--- config.mk ---
export PLATFORM = asap7
export DESIGN_NAME = nibble_serial_alu_ctrl_flat
export DESIGN_NICKNAME = d
export VERILOG_FILES = /design/src/rtl/nibble_serial_alu_ctrl_if.sv /design/src/rtl/nibble_serial_alu_ctrl.sv /design/src/flat_wrapper.sv
export SDC_FILE = /design/constraint.sdc
export NUM_CORES = 1
export LEC_CHECK = 0
export ABC_AREA = 1
export CORE_MARGIN = 0.5
export CORE_UTILIZATION = 30
export CORNER = BC
export CTS_CLUSTER_DIAMETER = 20
export DETAILED_ROUTE_END_ITERATION = 10
export DONT_BUFFER_PORTS = 1
export RECOVER_POWER = 25
export SLEW_MARGIN = 10
export SYNTH_ARGS = -nofsm -noshare
export SYNTH_HDL_FRONTEND = slang
export SYNTH_SLANG_ARGS = --single-unit
export TNS_END_PERCENT = 10
--- constraint.sdc ---
# times in ps, capacitances in fF
create_clock -name clk -period 180 [get_ports clk]
set_clock_uncertainty 5 [all_clocks]
set_input_delay 9 -clock clk [delete_from_list [all_inputs] [get_ports clk]]
set_output_delay 9 -clock clk [all_outputs]
set_load 1 [all_outputs]
--- src/rtl/nibble_serial_alu_ctrl_if.sv ---
// Handshake, operand/result and adder-slice signals of the nibble-serial ALU sequencer.
// The slave side is the sequencer; the master side is the datapath control plus the adder slice.
interface nibble_serial_alu_ctrl_if #(
  parameter int WIDTH = 32
);
  logic             start;
  logic             opSub;
  logic [WIDTH-1:0] aIn;
  logic [WIDTH-1:0] bIn;
  logic [3:0]       addA;
  logic [3:0]       addB;
  logic             addCin;
  logic [3:0]       addSum;
  logic             addCout;
  logic             busy;
  logic             done;
  logic [WIDTH-1:0] result;
  logic             carryOut;
  logic             overflow;
  logic             zero;

  modport slave (
    input  start, opSub, aIn, bIn, addSum, addCout,
    output addA, addB, addCin, busy, done, result, carryOut, overflow, zero
  );

  modport master (
    output start, opSub, aIn, bIn, addSum, addCout,
    input  addA, addB, addCin, busy, done, result, carryOut, overflow, zero
  );
endinterface

--- src/rtl/nibble_serial_alu_ctrl.sv ---
// Sequences WIDTH-bit add/subtract through one external 4-bit adder slice, LSB nibble first,
// with a start/busy/done handshake and registered carry/overflow/zero flags.
module nibble_serial_alu_ctrl #(
  parameter int WIDTH = 32
) (
  input  logic                    clk,
  input  logic                    reset,
  nibble_serial_alu_ctrl_if.slave bus
);
  localparam int NIBBLES = WIDTH / 4;
  localparam int CNT_W   = $clog2(NIBBLES);
  localparam logic [CNT_W-1:0] LAST_NIB = CNT_W'(NIBBLES - 1);

  typedef enum logic [1:0] {S_IDLE, S_RUN, S_DONE} state_e;

  state_e           state_q, state_d;
  logic [WIDTH-1:0] a_q, a_d;
  logic [WIDTH-1:0] b_q, b_d;
  logic [WIDTH-1:0] result_q, result_d;
  logic [CNT_W-1:0] cnt_q, cnt_d;
  logic             carry_q, carry_d;
  logic             cout_q, cout_d;
  logic             ovf_q, ovf_d;
  logic             zero_q, zero_d;
  logic [CNT_W+1:0] nib_lsb;

  // b is already inverted for subtract, so equal MSBs mean same-sign addends.
  function automatic logic signed_ovf(input logic a_msb, input logic b_msb, input logic r_msb);
    return (a_msb == b_msb) && (r_msb != a_msb);
  endfunction

  assign nib_lsb = {cnt_q, 2'b00};

  always_ff @(posedge clk) begin
    if (reset) begin
      state_q  <= S_IDLE;
      a_q      <= '0;
      b_q      <= '0;
      result_q <= '0;
      cnt_q    <= '0;
      carry_q  <= 1'b0;
      cout_q   <= 1'b0;
      ovf_q    <= 1'b0;
      zero_q   <= 1'b0;
    end else begin
      state_q  <= state_d;
      a_q      <= a_d;
      b_q      <= b_d;
      result_q <= result_d;
      cnt_q    <= cnt_d;
      carry_q  <= carry_d;
      cout_q   <= cout_d;
      ovf_q    <= ovf_d;
      zero_q   <= zero_d;
    end
  end

  always_comb begin
    state_d    = state_q;
    a_d        = a_q;
    b_d        = b_q;
    result_d   = result_q;
    cnt_d      = cnt_q;
    carry_d    = carry_q;
    cout_d     = cout_q;
    ovf_d      = ovf_q;
    zero_d     = zero_q;
    bus.addA   = 4'h0;
    bus.addB   = 4'h0;
    bus.addCin = 1'b0;

    unique case (state_q)
      S_RUN: begin
        bus.addA   = a_q[nib_lsb +: 4];
        bus.addB   = b_q[nib_lsb +: 4];
        bus.addCin = carry_q;
        result_d[nib_lsb +: 4] = bus.addSum;
        carry_d    = bus.addCout;
        cnt_d      = cnt_q + 1'b1;
        if (cnt_q == LAST_NIB) begin
          state_d = S_DONE;
          cout_d  = bus.addCout;
          ovf_d   = signed_ovf(a_q[WIDTH-1], b_q[WIDTH-1], result_d[WIDTH-1]);
          zero_d  = (result_d == '0);
        end
      end
      S_DONE:  state_d = S_IDLE;
      default: state_d = S_IDLE;
    endcase

    // A start in IDLE or DONE wins over the default IDLE transition.
    if (bus.start && (state_q != S_RUN)) begin
      state_d  = S_RUN;
      a_d      = bus.aIn;
      b_d      = bus.opSub ? ~bus.bIn : bus.bIn;
      carry_d  = bus.opSub;
      cnt_d    = '0;
      result_d = '0;
      cout_d   = 1'b0;
      ovf_d    = 1'b0;
      zero_d   = 1'b0;
    end
  end

  assign bus.busy     = (state_q == S_RUN);
  assign bus.done     = (state_q == S_DONE);
  assign bus.result   = result_q;
  assign bus.carryOut = cout_q;
  assign bus.overflow = ovf_q;
  assign bus.zero     = zero_q;
endmodule

--- src/flat_wrapper.sv ---
// flat-port wrapper written by rule: the top's interface ports become plain ports
module nibble_serial_alu_ctrl_flat 
#(
  parameter int WIDTH = 32
)
  (clk, reset, bus_start, bus_opSub, bus_aIn, bus_bIn, bus_addSum, bus_addCout, bus_addA, bus_addB, bus_addCin, bus_busy, bus_done, bus_result, bus_carryOut, bus_overflow, bus_zero);
  nibble_serial_alu_ctrl_if #(.WIDTH(WIDTH)) bus_i ();
  input  logic clk;
  input  logic reset;
  input wire logic [$bits(bus_i.start)-1:0] bus_start;
  input wire logic [$bits(bus_i.opSub)-1:0] bus_opSub;
  input wire logic [$bits(bus_i.aIn)-1:0] bus_aIn;
  input wire logic [$bits(bus_i.bIn)-1:0] bus_bIn;
  input wire logic [$bits(bus_i.addSum)-1:0] bus_addSum;
  input wire logic [$bits(bus_i.addCout)-1:0] bus_addCout;
  output wire logic [$bits(bus_i.addA)-1:0] bus_addA;
  output wire logic [$bits(bus_i.addB)-1:0] bus_addB;
  output wire logic [$bits(bus_i.addCin)-1:0] bus_addCin;
  output wire logic [$bits(bus_i.busy)-1:0] bus_busy;
  output wire logic [$bits(bus_i.done)-1:0] bus_done;
  output wire logic [$bits(bus_i.result)-1:0] bus_result;
  output wire logic [$bits(bus_i.carryOut)-1:0] bus_carryOut;
  output wire logic [$bits(bus_i.overflow)-1:0] bus_overflow;
  output wire logic [$bits(bus_i.zero)-1:0] bus_zero;
  assign bus_i.start = bus_start;
  assign bus_i.opSub = bus_opSub;
  assign bus_i.aIn = bus_aIn;
  assign bus_i.bIn = bus_bIn;
  assign bus_i.addSum = bus_addSum;
  assign bus_i.addCout = bus_addCout;
  assign bus_addA = bus_i.addA;
  assign bus_addB = bus_i.addB;
  assign bus_addCin = bus_i.addCin;
  assign bus_busy = bus_i.busy;
  assign bus_done = bus_i.done;
  assign bus_result = bus_i.result;
  assign bus_carryOut = bus_i.carryOut;
  assign bus_overflow = bus_i.overflow;
  assign bus_zero = bus_i.zero;
  nibble_serial_alu_ctrl #(.WIDTH(WIDTH)) u_core (.clk(clk), .reset(reset), .bus(bus_i));
endmodule
# --- Word level (Yosys, flattened, before mapping) ---
# Index checks and enable logic that the tools add are counted.
totals:
  output_inout_bits: 46
  inputBits: 73
  regBits: 105
  elab_cells: 42
op_classes:
  n_bitwise: 2
  shift: 4
  reduce_logical: 7
  n_addsub: 2
  muxes: 10
  eq_ne: 7
ops:
  columns: ["op", "n"]
  rows:
  - ["variable part select 32 x 6 -> 4 bit", 2]
  - ["bitwise mux 32 bit", 1]
  - ["zero test 32 bit", 1]
  - ["two-way mux 32 bit", 1]
  - ["NOT 32 bit", 1]
  - ["variable shift 4 x 7 -> 32 bit, first input constant", 1]
  - ["variable part select 4 x 7 -> 32 bit", 1]
  - ["two-way mux 4 bit", 2]
  - ["negator 5 -> 7 bit", 1]
  - ["two-way mux 1 bit", 6]
  - ["adder 3 x 1 -> 3 bit, second input constant", 1]
  - ["equality test 3 bit, second input constant", 1]
  - ["inequality test 3 x 1 -> 1 bit, second input constant", 1]
  - ["OR reduction 3 bit", 1]
  - ["equality test 2 x 1 -> 1 bit, second input constant", 1]
  - ["equality test 2 bit, second input constant", 1]
  - ["logical AND 1 bit", 2]
  - ["inequality test 2 x 1 -> 1 bit, second input constant", 1]
  - ["AND reduction 2 bit", 1]
  - ["nonzero test 2 bit", 1]
  - ["OR reduction 2 bit", 1]
  - ["equality test 1 bit", 1]
  - ["inequality test 1 bit", 1]
  - ["NOT 1 bit", 1]

# --- Logic depth before layout (Yosys ltp) ---
# Gate-level depths: netlist (run 1).
depth:
  word_depth: 5
  mapped_depth: 11
  ltp_nobuf: 9

# --- Worst setup path after synthesis (run 1) ---
# No wires, ideal clock.
synth_timing:
  path_kind: "reg2reg"
  start: "register u_core.cnt_q[1]"
  end: "register u_core.zero_q (netlist: u_core.bus.zero)"
  required_time_ps: 164.5
  slack_ps: -16.1
  setup_time_ps: 10.5
  synth_period_minus_slack_ps: 196.1
  t_arrival_ps: 180.5
  path_stages_with_launch: 10
  cell_sequence: "DFFHQNx1 -> INVx2 -> NOR2x2 -> NAND2x2 -> NAND2x1 -> OAI21x1 -> NAND2x1 -> NOR2x1 -> NAND3x1 -> OAI21x1"
synth_between:
  elab_chain_len: 4
synth_lines:
  columns: ["element", "line_no", "source"]
  rows:
  - ["from (decl)", "nibble_serial_alu_ctrl.sv:20", "logic [CNT_W-1:0] cnt_q, cnt_d;"]
  - ["from (signal assigned)", "nibble_serial_alu_ctrl.sv:50", "cnt_q <= cnt_d;"]
  - ["negator 5 -> 7 bit", "nibble_serial_alu_ctrl.sv:77", "result_d[nib_lsb +: 4] = bus.addSum;"]
  - ["variable part select 4 x 7 -> 32 bit or variable shift 4 x 7 -> 32 bit (tied branches)", "nibble_serial_alu_ctrl.sv:77", null]
  - ["bitwise mux 32 bit", "nibble_serial_alu_ctrl.sv:77", null]
  - ["zero test 32 bit", "nibble_serial_alu_ctrl.sv:84", "zero_d = (result_d == '0);"]
  - ["to (signal assigned)", "nibble_serial_alu_ctrl.sv:54", "zero_q <= zero_d;"]
  - ["to (decl)", "nibble_serial_alu_ctrl.sv:24", "logic zero_q, zero_d;"]
# Parallel ways exist; a longest one is shown, timed or not.
# A chain may end at the register's enable or synchronous reset.

# --- Worst setup path in the final report (run 1) ---
layout_timing:
  start: "register u_core.cnt_q[1]"
  end: "output bus_addA[3]"
layout_between:
  elab_chain_len: 2
layout_lines:
  columns: ["element", "line_no", "source"]
  rows:
  - ["variable part select 32 x 6 -> 4 bit", "nibble_serial_alu_ctrl.sv:74", "bus.addA = a_q[nib_lsb +: 4];"]
  - ["two-way mux 4 bit", "nibble_serial_alu_ctrl.sv:72", "unique case (state_q)"]
  - ["to (decl)", "flat_wrapper.sv:16", "output wire logic [$bits(bus_i.addA)-1:0] bus_addA;"]
# Every way passes these cells.

==> results of run 1 <==
layer usage:
metal  vias to the layer above  global-route usage [%]  wire length (µm)
M4                          67                    2.65               141
M6                           0                       0                 0
M2                        3490                    17.9               822
M5                           0                    1.38                36
M3                         286                    15.4               994
M7                           -                       0                 0
M1                        2686                       -                 -
layout make-up:
type,count,area (µm²)
fillers,1316,153
multi-input cells,355,42.3
flip-flops and latches,105,30.6
repair buffers,353,28.5
inverters,114,5.19
well taps,120,3.50
clock buffers,10,1.15
clock inverters,6,0.919
synthesized netlist by cell type, drive strengths merged, types with 2 or more instances:
library cell | number | share of area, %
INV | 114 | 6.3
OA21 | 68 | 8.6
AND2 | 2 | 0.22
XOR2 | 32 | 6.3
BUF | 44 | 4.3
NAND3 | 10 | 2.0
NOR3 | 4 | 0.95
DFFHQN | 105 | 38
OAI21 | 37 | 5.3
AO22 | 97 | 16
NAND2 | 49 | 5.8
NOR2 | 25 | 2.9
AO21 | 13 | 1.4
AOI21 | 11 | 1.6
AND3 | 3 | 0.32
OA211 | 2 | 0.29
worst max-delay path, delay by kind of cell (launching register included):
family          cells  cell delay (ps)
buf+inv             3               46
simple gates        1                9
compound gates      3               55
flops               1               52
cells by family (layout without fill, tap and decap cells):
logic type,Yosys count,in the layout
buffers and inverters,158,483
AND/OR/NAND/NOR,94,94
XOR/XNOR,32,32
AO/OA/AOI/OAI,229,229
flip-flops,105,105
per-stage QoR:
step / instance area, µm² / utilization (%)
CTS: 103 / 38.8
global placement: 87.0 / 32.8
detailed placement: 87.0 / 32.8
global route: 112 / 42.4
finish: 112 / 42.4
floorplan: 81.1 / -
sequential cells by signal, summed over array words and instances (netlist names):
register	flops
u_core.cnt_q	3
u_core.a_q	32
u_core.bus.carryOut	1
u_core.bus.result	32
u_core.bus.overflow	1
u_core.b_q	32
u_core.state_q	2
u_core.bus.zero	1
u_core.carry_q	1
placed cells by master (no fill, tap or decap), drive strengths merged:
cell type	synthesis	routed
AND2	2	2
AND3	3	3
AO21	13	13
AO22	97	97
AO32	1	1
AOI21	11	11
BUF	44	363
CKINVDC	0	1
DFFHQN	105	105
INV	114	119
NAND2	49	49
NAND3	10	10
NOR2	25	25
NOR3	4	4
OA21	68	68
OA211	2	2
OAI21	37	37
OR3	1	1
XOR2	32	32
what timing repair did:
| action | 4_1_cts | 5_1_grt |
|---|---|---|
| gates cloned | 3 | 0 |
| endpoints found under the setup margin | 17 | 61 |
| setup buffers | 10 | 3 |
| hold buffers | 158 | 120 |
| gates resized for setup | 40 | 13 |
| pin swaps | 20 | 16 |
| hold endpoints to repair | 104 | 35 |
worst paths after layout:
path                                        endpoint  depth (start not counted)  slack (ps)            start
worst min-delay path            u_core.bus.result[8]                          5           2    bus_addSum[0]
worst max register to register   u_core.bus.overflow                          9         -28  u_core.cnt_q[1]
worst max-delay path                     bus_addA[3]                          7         -52  u_core.cnt_q[1]
worst min register to register        u_core.a_q[18]                          2          39   u_core.a_q[18]
where the power goes:
part / switching (mW) / internal, mW
clock network: 0.349 / 0.192
logic: 0.232 / 0.299
registers: 0.0202 / 0.943
==> metrics.yaml, run 1 <==
setup_path:
  cp_slowest_cell: "DFFHQNx2"
  end_kind: "output port"
  path_cells: "BUFx3 -> NOR2x2 -> BUFx6f -> BUFx6f -> AO22x2 -> OA21x2 -> OA21x2"
  startpoint_type: "flip-flop"
  crit_path_max_incr_delay_ps: 52
  arrival_ps: 218
  crit_path_max_fanout: 6
  path_class: "reg -> out"
  cp_data_required_time_ps: 166
synthesis:
  synthAdderAreaFrac_pct: 0
  syn_inst: 618
  yosys_warnings: 1
  synthXorXnorAreaFrac_pct: 6.33
  ys_types: 25
  post_synth_instance_area_um2: 81.1
  ys_seq_area_share_pct: 37.8
  synth_comb_area_leader: "compound AO/OA/AOI/OAI gates"
  synthFlopType: "DFFHQNx1"
  async_flop_share_pct: 0
  syn-num-nets: 691
  synth-seq-cells: 105
  synth-compound-area-share_pct: 33.0
  yosys.area_share.simple_pct: 12.3
  syn_avg_cell_area_um2: 0.131
drt:
  wl_per_cell_um: 1.88
  drtPass1Iterations: 2
  final_antenna_net_count: 0
  drc: 0
  dr.first_iter.drc_count: 87
  wl_mm: 2.00
  via_per_inst: 6.14
  vias: 6529
clock_network:
  cts_buffers: 9
  clockRootBuffer: "BUFx4"
  clk_pin_slew_ps: 25
  cts_tree: "built"
  clkSinkCount: 105
  clkLatencyLatePin_ps: 51
  cts_buffer_depth: 2
  cts_htree_levels: 3
grt:
  grt_max_degree: 44
  grt_pass1_wl_mm: 2.92
  overflow: 0
  grt_pass1_vias: 5696
  track_usage_pct: 7.66
floorplanning:
  core_region_area_um2: 265
  initial_core_util_pct: 30.6
  dieArea_um2: 304
  die_h_um: 17.4
  fp.dieW_um: 17.4
  rows: 60
  pin_count: 119
sta:
  worstMarginPinSlew_ps: 126
  rsz0062_at_grt: "true"
  min_period_ps: 232
  hold_violations: 0
  max_freq_ghz: 4.31
  fin_setup_tns_ps: -629
  timing.hold.ws_ps: 2.24
  fin_crit_sh_pct: 129
  setup_violations: 24
  slew_violations: 0
  finalWorstSetupSlack_ps: -51.9
  slew_headroom_pct: 60.6
outcome:
  violations: "negative setup slack"
  status: "finished with violations"
placement:
  placed_cells: 753
  dp_hpwl_mm: 1.33
  dp_slack_ps: -14.4
  io_buffers: 0
  gp_congestion: 0.548
hold_path:
  min_path_type: "in -> reg"
pwr:
  power.total_mw: 2.04
  irDropWorstVdd_v: 0.00650
  powerDensity_nw_per_um2: 18100
  power.leakage_nw: 73.1
layout:
  antennaDiodeCount: 0
  area_growth_pct: 38.5
  layout.cells.non_filler: 1063
  finalNetCount: 1011
  drive_above_1_share_pct: 54.6
job:
  maxCapViolations: 0
(Power assumes the default switching activity.)
==> inputs of run 2 (changes only) <==
CORE_MARGIN = unset   (was 0.5)
CTS_CLUSTER_DIAMETER = unset   (was 20)
==> metrics.yaml, run 2 (synthesis gave the netlist of run 1 again) <==
clock_network:
  clockRootBuffer: "BUFx4"  # unchanged
  clkLatencyLatePin_ps: 53  # was 51 ps
  cts_tree: "built"  # unchanged
  cts_buffers: 9  # unchanged
  cts_buffer_depth: 2  # unchanged
  clk_pin_slew_ps: 26  # was 25 ps
  clkSinkCount: 105  # unchanged
  cts_htree_levels: 3  # unchanged
layout:
  layout_common_cells: "BUFx2, INVx1, DFFHQNx1"  # unchanged
  layout_commonest_cell: "BUFx2"  # unchanged
  antennaDiodeCount: 0  # unchanged
  final_area_um2: 113  # was 112 µm²
  area_growth_pct: 38.9  # was 38.5%
  drive_above_1_share_pct: 53.3  # was 54.6%
  finalNetCount: 1011  # unchanged
  utilization_pct: 42.5  # was 42.4%
  fillers: 1287  # was 1316
sta:
  worstMarginPinSlew_ps: 116  # was 126 ps
  setup_violations: 19  # was 24
  min_period_ps: 232  # about the same
  slew_violations: 0  # unchanged
  fin_crit_sh_pct: 129  # about the same
  finalWorstSetupSlack_ps: -52.1  # was -51.9 ps
  max_freq_ghz: 4.31  # about the same
  timing.hold.ws_ps: 2.20  # was 2.24 ps
  rsz0062_at_grt: "true"  # unchanged
  slew_headroom_pct: 63.7  # was 60.6%
  hold_violations: 0  # unchanged
setup_path:
  arrival_ps: 218  # about the same
  crit_path_max_incr_delay_ps: 52  # about the same
  r2r-end: "u_core.bus.zero"  # was u_core.bus.overflow
  end_kind: "output port"  # unchanged
  path_buf_inv: 2  # was 3
  path_cells: "BUFx6f -> NOR2x2 -> BUFx6f -> AO22x1 -> OA21x2 -> OA21x2"  # was BUFx3 -> NOR2x2 -> BUFx6f -> BUFx6f -> AO22x2 -> OA21x2 -> OA21x2
  r2r_setup_slack_ps: -20  # was -28 ps
  crit_path_max_fanout: 8  # was 6
  cp_slowest_cell: "DFFHQNx2"  # unchanged
  startpoint_type: "flip-flop"  # unchanged
  path_class: "reg -> out"  # unchanged
  r2r_cells: 11  # was 9
  cp_data_required_time_ps: 166  # about the same
  crit_family: "compound AO/OA/AOI/OAI gates"  # unchanged
  r2r-start: "u_core.cnt_q[1]"  # unchanged
  crit_path_start: "u_core.cnt_q[1]"  # unchanged
placement:
  io_buffers: 0  # unchanged
  place_area_um2: 86.9  # was 87.0 µm²
  dp_hpwl_mm: 1.39  # was 1.33 mm
  gp_congestion: 0.557  # was 0.548
floorplanning:
  fp.dieW_um: 18.4  # was 17.4 µm
  pin_count: 119  # unchanged
  die_h_um: 18.4  # was 17.4 µm
  initial_core_util_pct: 30.6  # unchanged
  core_region_area_um2: 265  # unchanged
  dieArea_um2: 340  # was 304 µm²
  rows: 60  # unchanged
drt:
  drc: 0  # unchanged
  via_per_inst: 6.20  # was 6.14
  wl_per_cell_um: 2.01  # was 1.88 µm
  drtPass1Iterations: 4  # was 2
  final_antenna_net_count: 0  # unchanged
  wl_mm: 2.14  # was 2.00 mm
  vias: 6588  # was 6529
  dr.first_iter.drc_count: 90  # was 87
grt:
  grt_pass1_wl_mm: 3.06  # was 2.92 mm
  grt_pass1_vias: 5881  # was 5696
  grt_max_degree: 38  # was 44
  overflow: 0  # unchanged
  track_usage_pct: 7.10  # was 7.66%
hold_path:
  hold_end: "u_core.bus.result[6]"  # was u_core.bus.result[8]
  hp-start: "bus_addSum[2]"  # was bus_addSum[0]
  min_path_cells: 5  # unchanged
  min_path_type: "in -> reg"  # unchanged
outcome:
  status: "finished with violations"  # unchanged
  violations: "negative setup slack"  # unchanged
pwr:
  power.total_mw: 2.09  # was 2.04 mW
  irDropWorstVdd_v: 0.00714  # was 0.00650 V
  powerDensity_nw_per_um2: 18600  # was 18100 nW/µm²
  power.leakage_nw: 72.1  # was 73.1 nW
job:
  maxCapViolations: 0  # unchanged
## run 2: changes by cell type in the layout (fill, tap and decap cells not counted), moves of 2 or more
cell	before	now
BUFx6f	19	16
AO22x1	79	90
AO22x2	18	7
NAND2x2	10	8
BUFx2	278	283
CKINVDCx5p33	0	2
NAND2x1	39	41
## run 2: metrics by stage
step	TNS [ps]	setup slack, ps	std cells
global placement	-129	-17.7	753
global route	-784	-61.5	1063
detailed placement	-130	-19.2	753
finish	-520	-52.1	1063
CTS	-527	-53.4	933
floorplan	-76.9	-6.24	618
## run 2: worst min-delay path: stages
cell and delay, ps:
BUFx2 10, BUFx2 21, OAI21x1 14, BUFx3 12, AOI21x1 6
## run 2: final cells by class
| cell class | count | area, µm² | area share [%] |
|---|---|---|---|
| well taps | 120 | 3.50 | 3.11 |
| inverters | 114 | 5.21 | 4.62 |
| flip-flops and latches | 105 | 30.6 | 27.2 |
| clock buffers | 10 | 1.36 | 1.20 |
| clock inverters | 6 | 1.55 | 1.37 |
| repair buffers | 353 | 28.3 | 25.1 |
| multi-input cells | 355 | 42.1 | 37.4 |
## run 2: timing repair
| item | 4_1_cts | 5_1_grt |
|---|---|---|
| endpoints found under the hold margin | 102 | 39 |
| pin swaps | 6 | 10 |
| cloned | 3 | 0 |
| hold buffers | 156 | 127 |
| setup buffers | 5 | 3 |
| endpoints found under the setup margin | 16 | 58 |
| resized for setup | 32 | 4 |
## run 2: worst max path at each step
stage | endpoint | slack, ps | cells after the start
floorplan | u_core.bus.zero | -6 | 9
global placement | u_core.bus.zero | -18 | 9
detailed placement | u_core.bus.zero | -19 | 9
CTS | bus_addA[0] | -53 | 7
global route | bus_addA[0] | -61 | 7
finish | bus_addA[3] | -52 | 6
## run 2: routing by layer
| metal | wire [µm] | GRT usage (%) | vias up |
|---|---|---|---|
| M1 | - | - | 2686 |
| M2 | 874 | 16.6 | 3569 |
| M3 | 1060 | 14.0 | 270 |
| M4 | 146 | 2.46 | 63 |
| M5 | 60 | 1.63 | 0 |
| M6 | 0 | 0 | 0 |
| M7 | 0 | 0 | - |
## run 2: power by group
part / leakage (nW) / switching [mW] / internal (mW) / total (mW)
logic: 53.1 / 0.232 / 0.296 / 0.528
registers: 17.2 / 0.0203 / 0.943 / 0.964
clock network: 1.78 / 0.369 / 0.232 / 0.601
total: 72.1 / 0.621 / 1.47 / 2.09
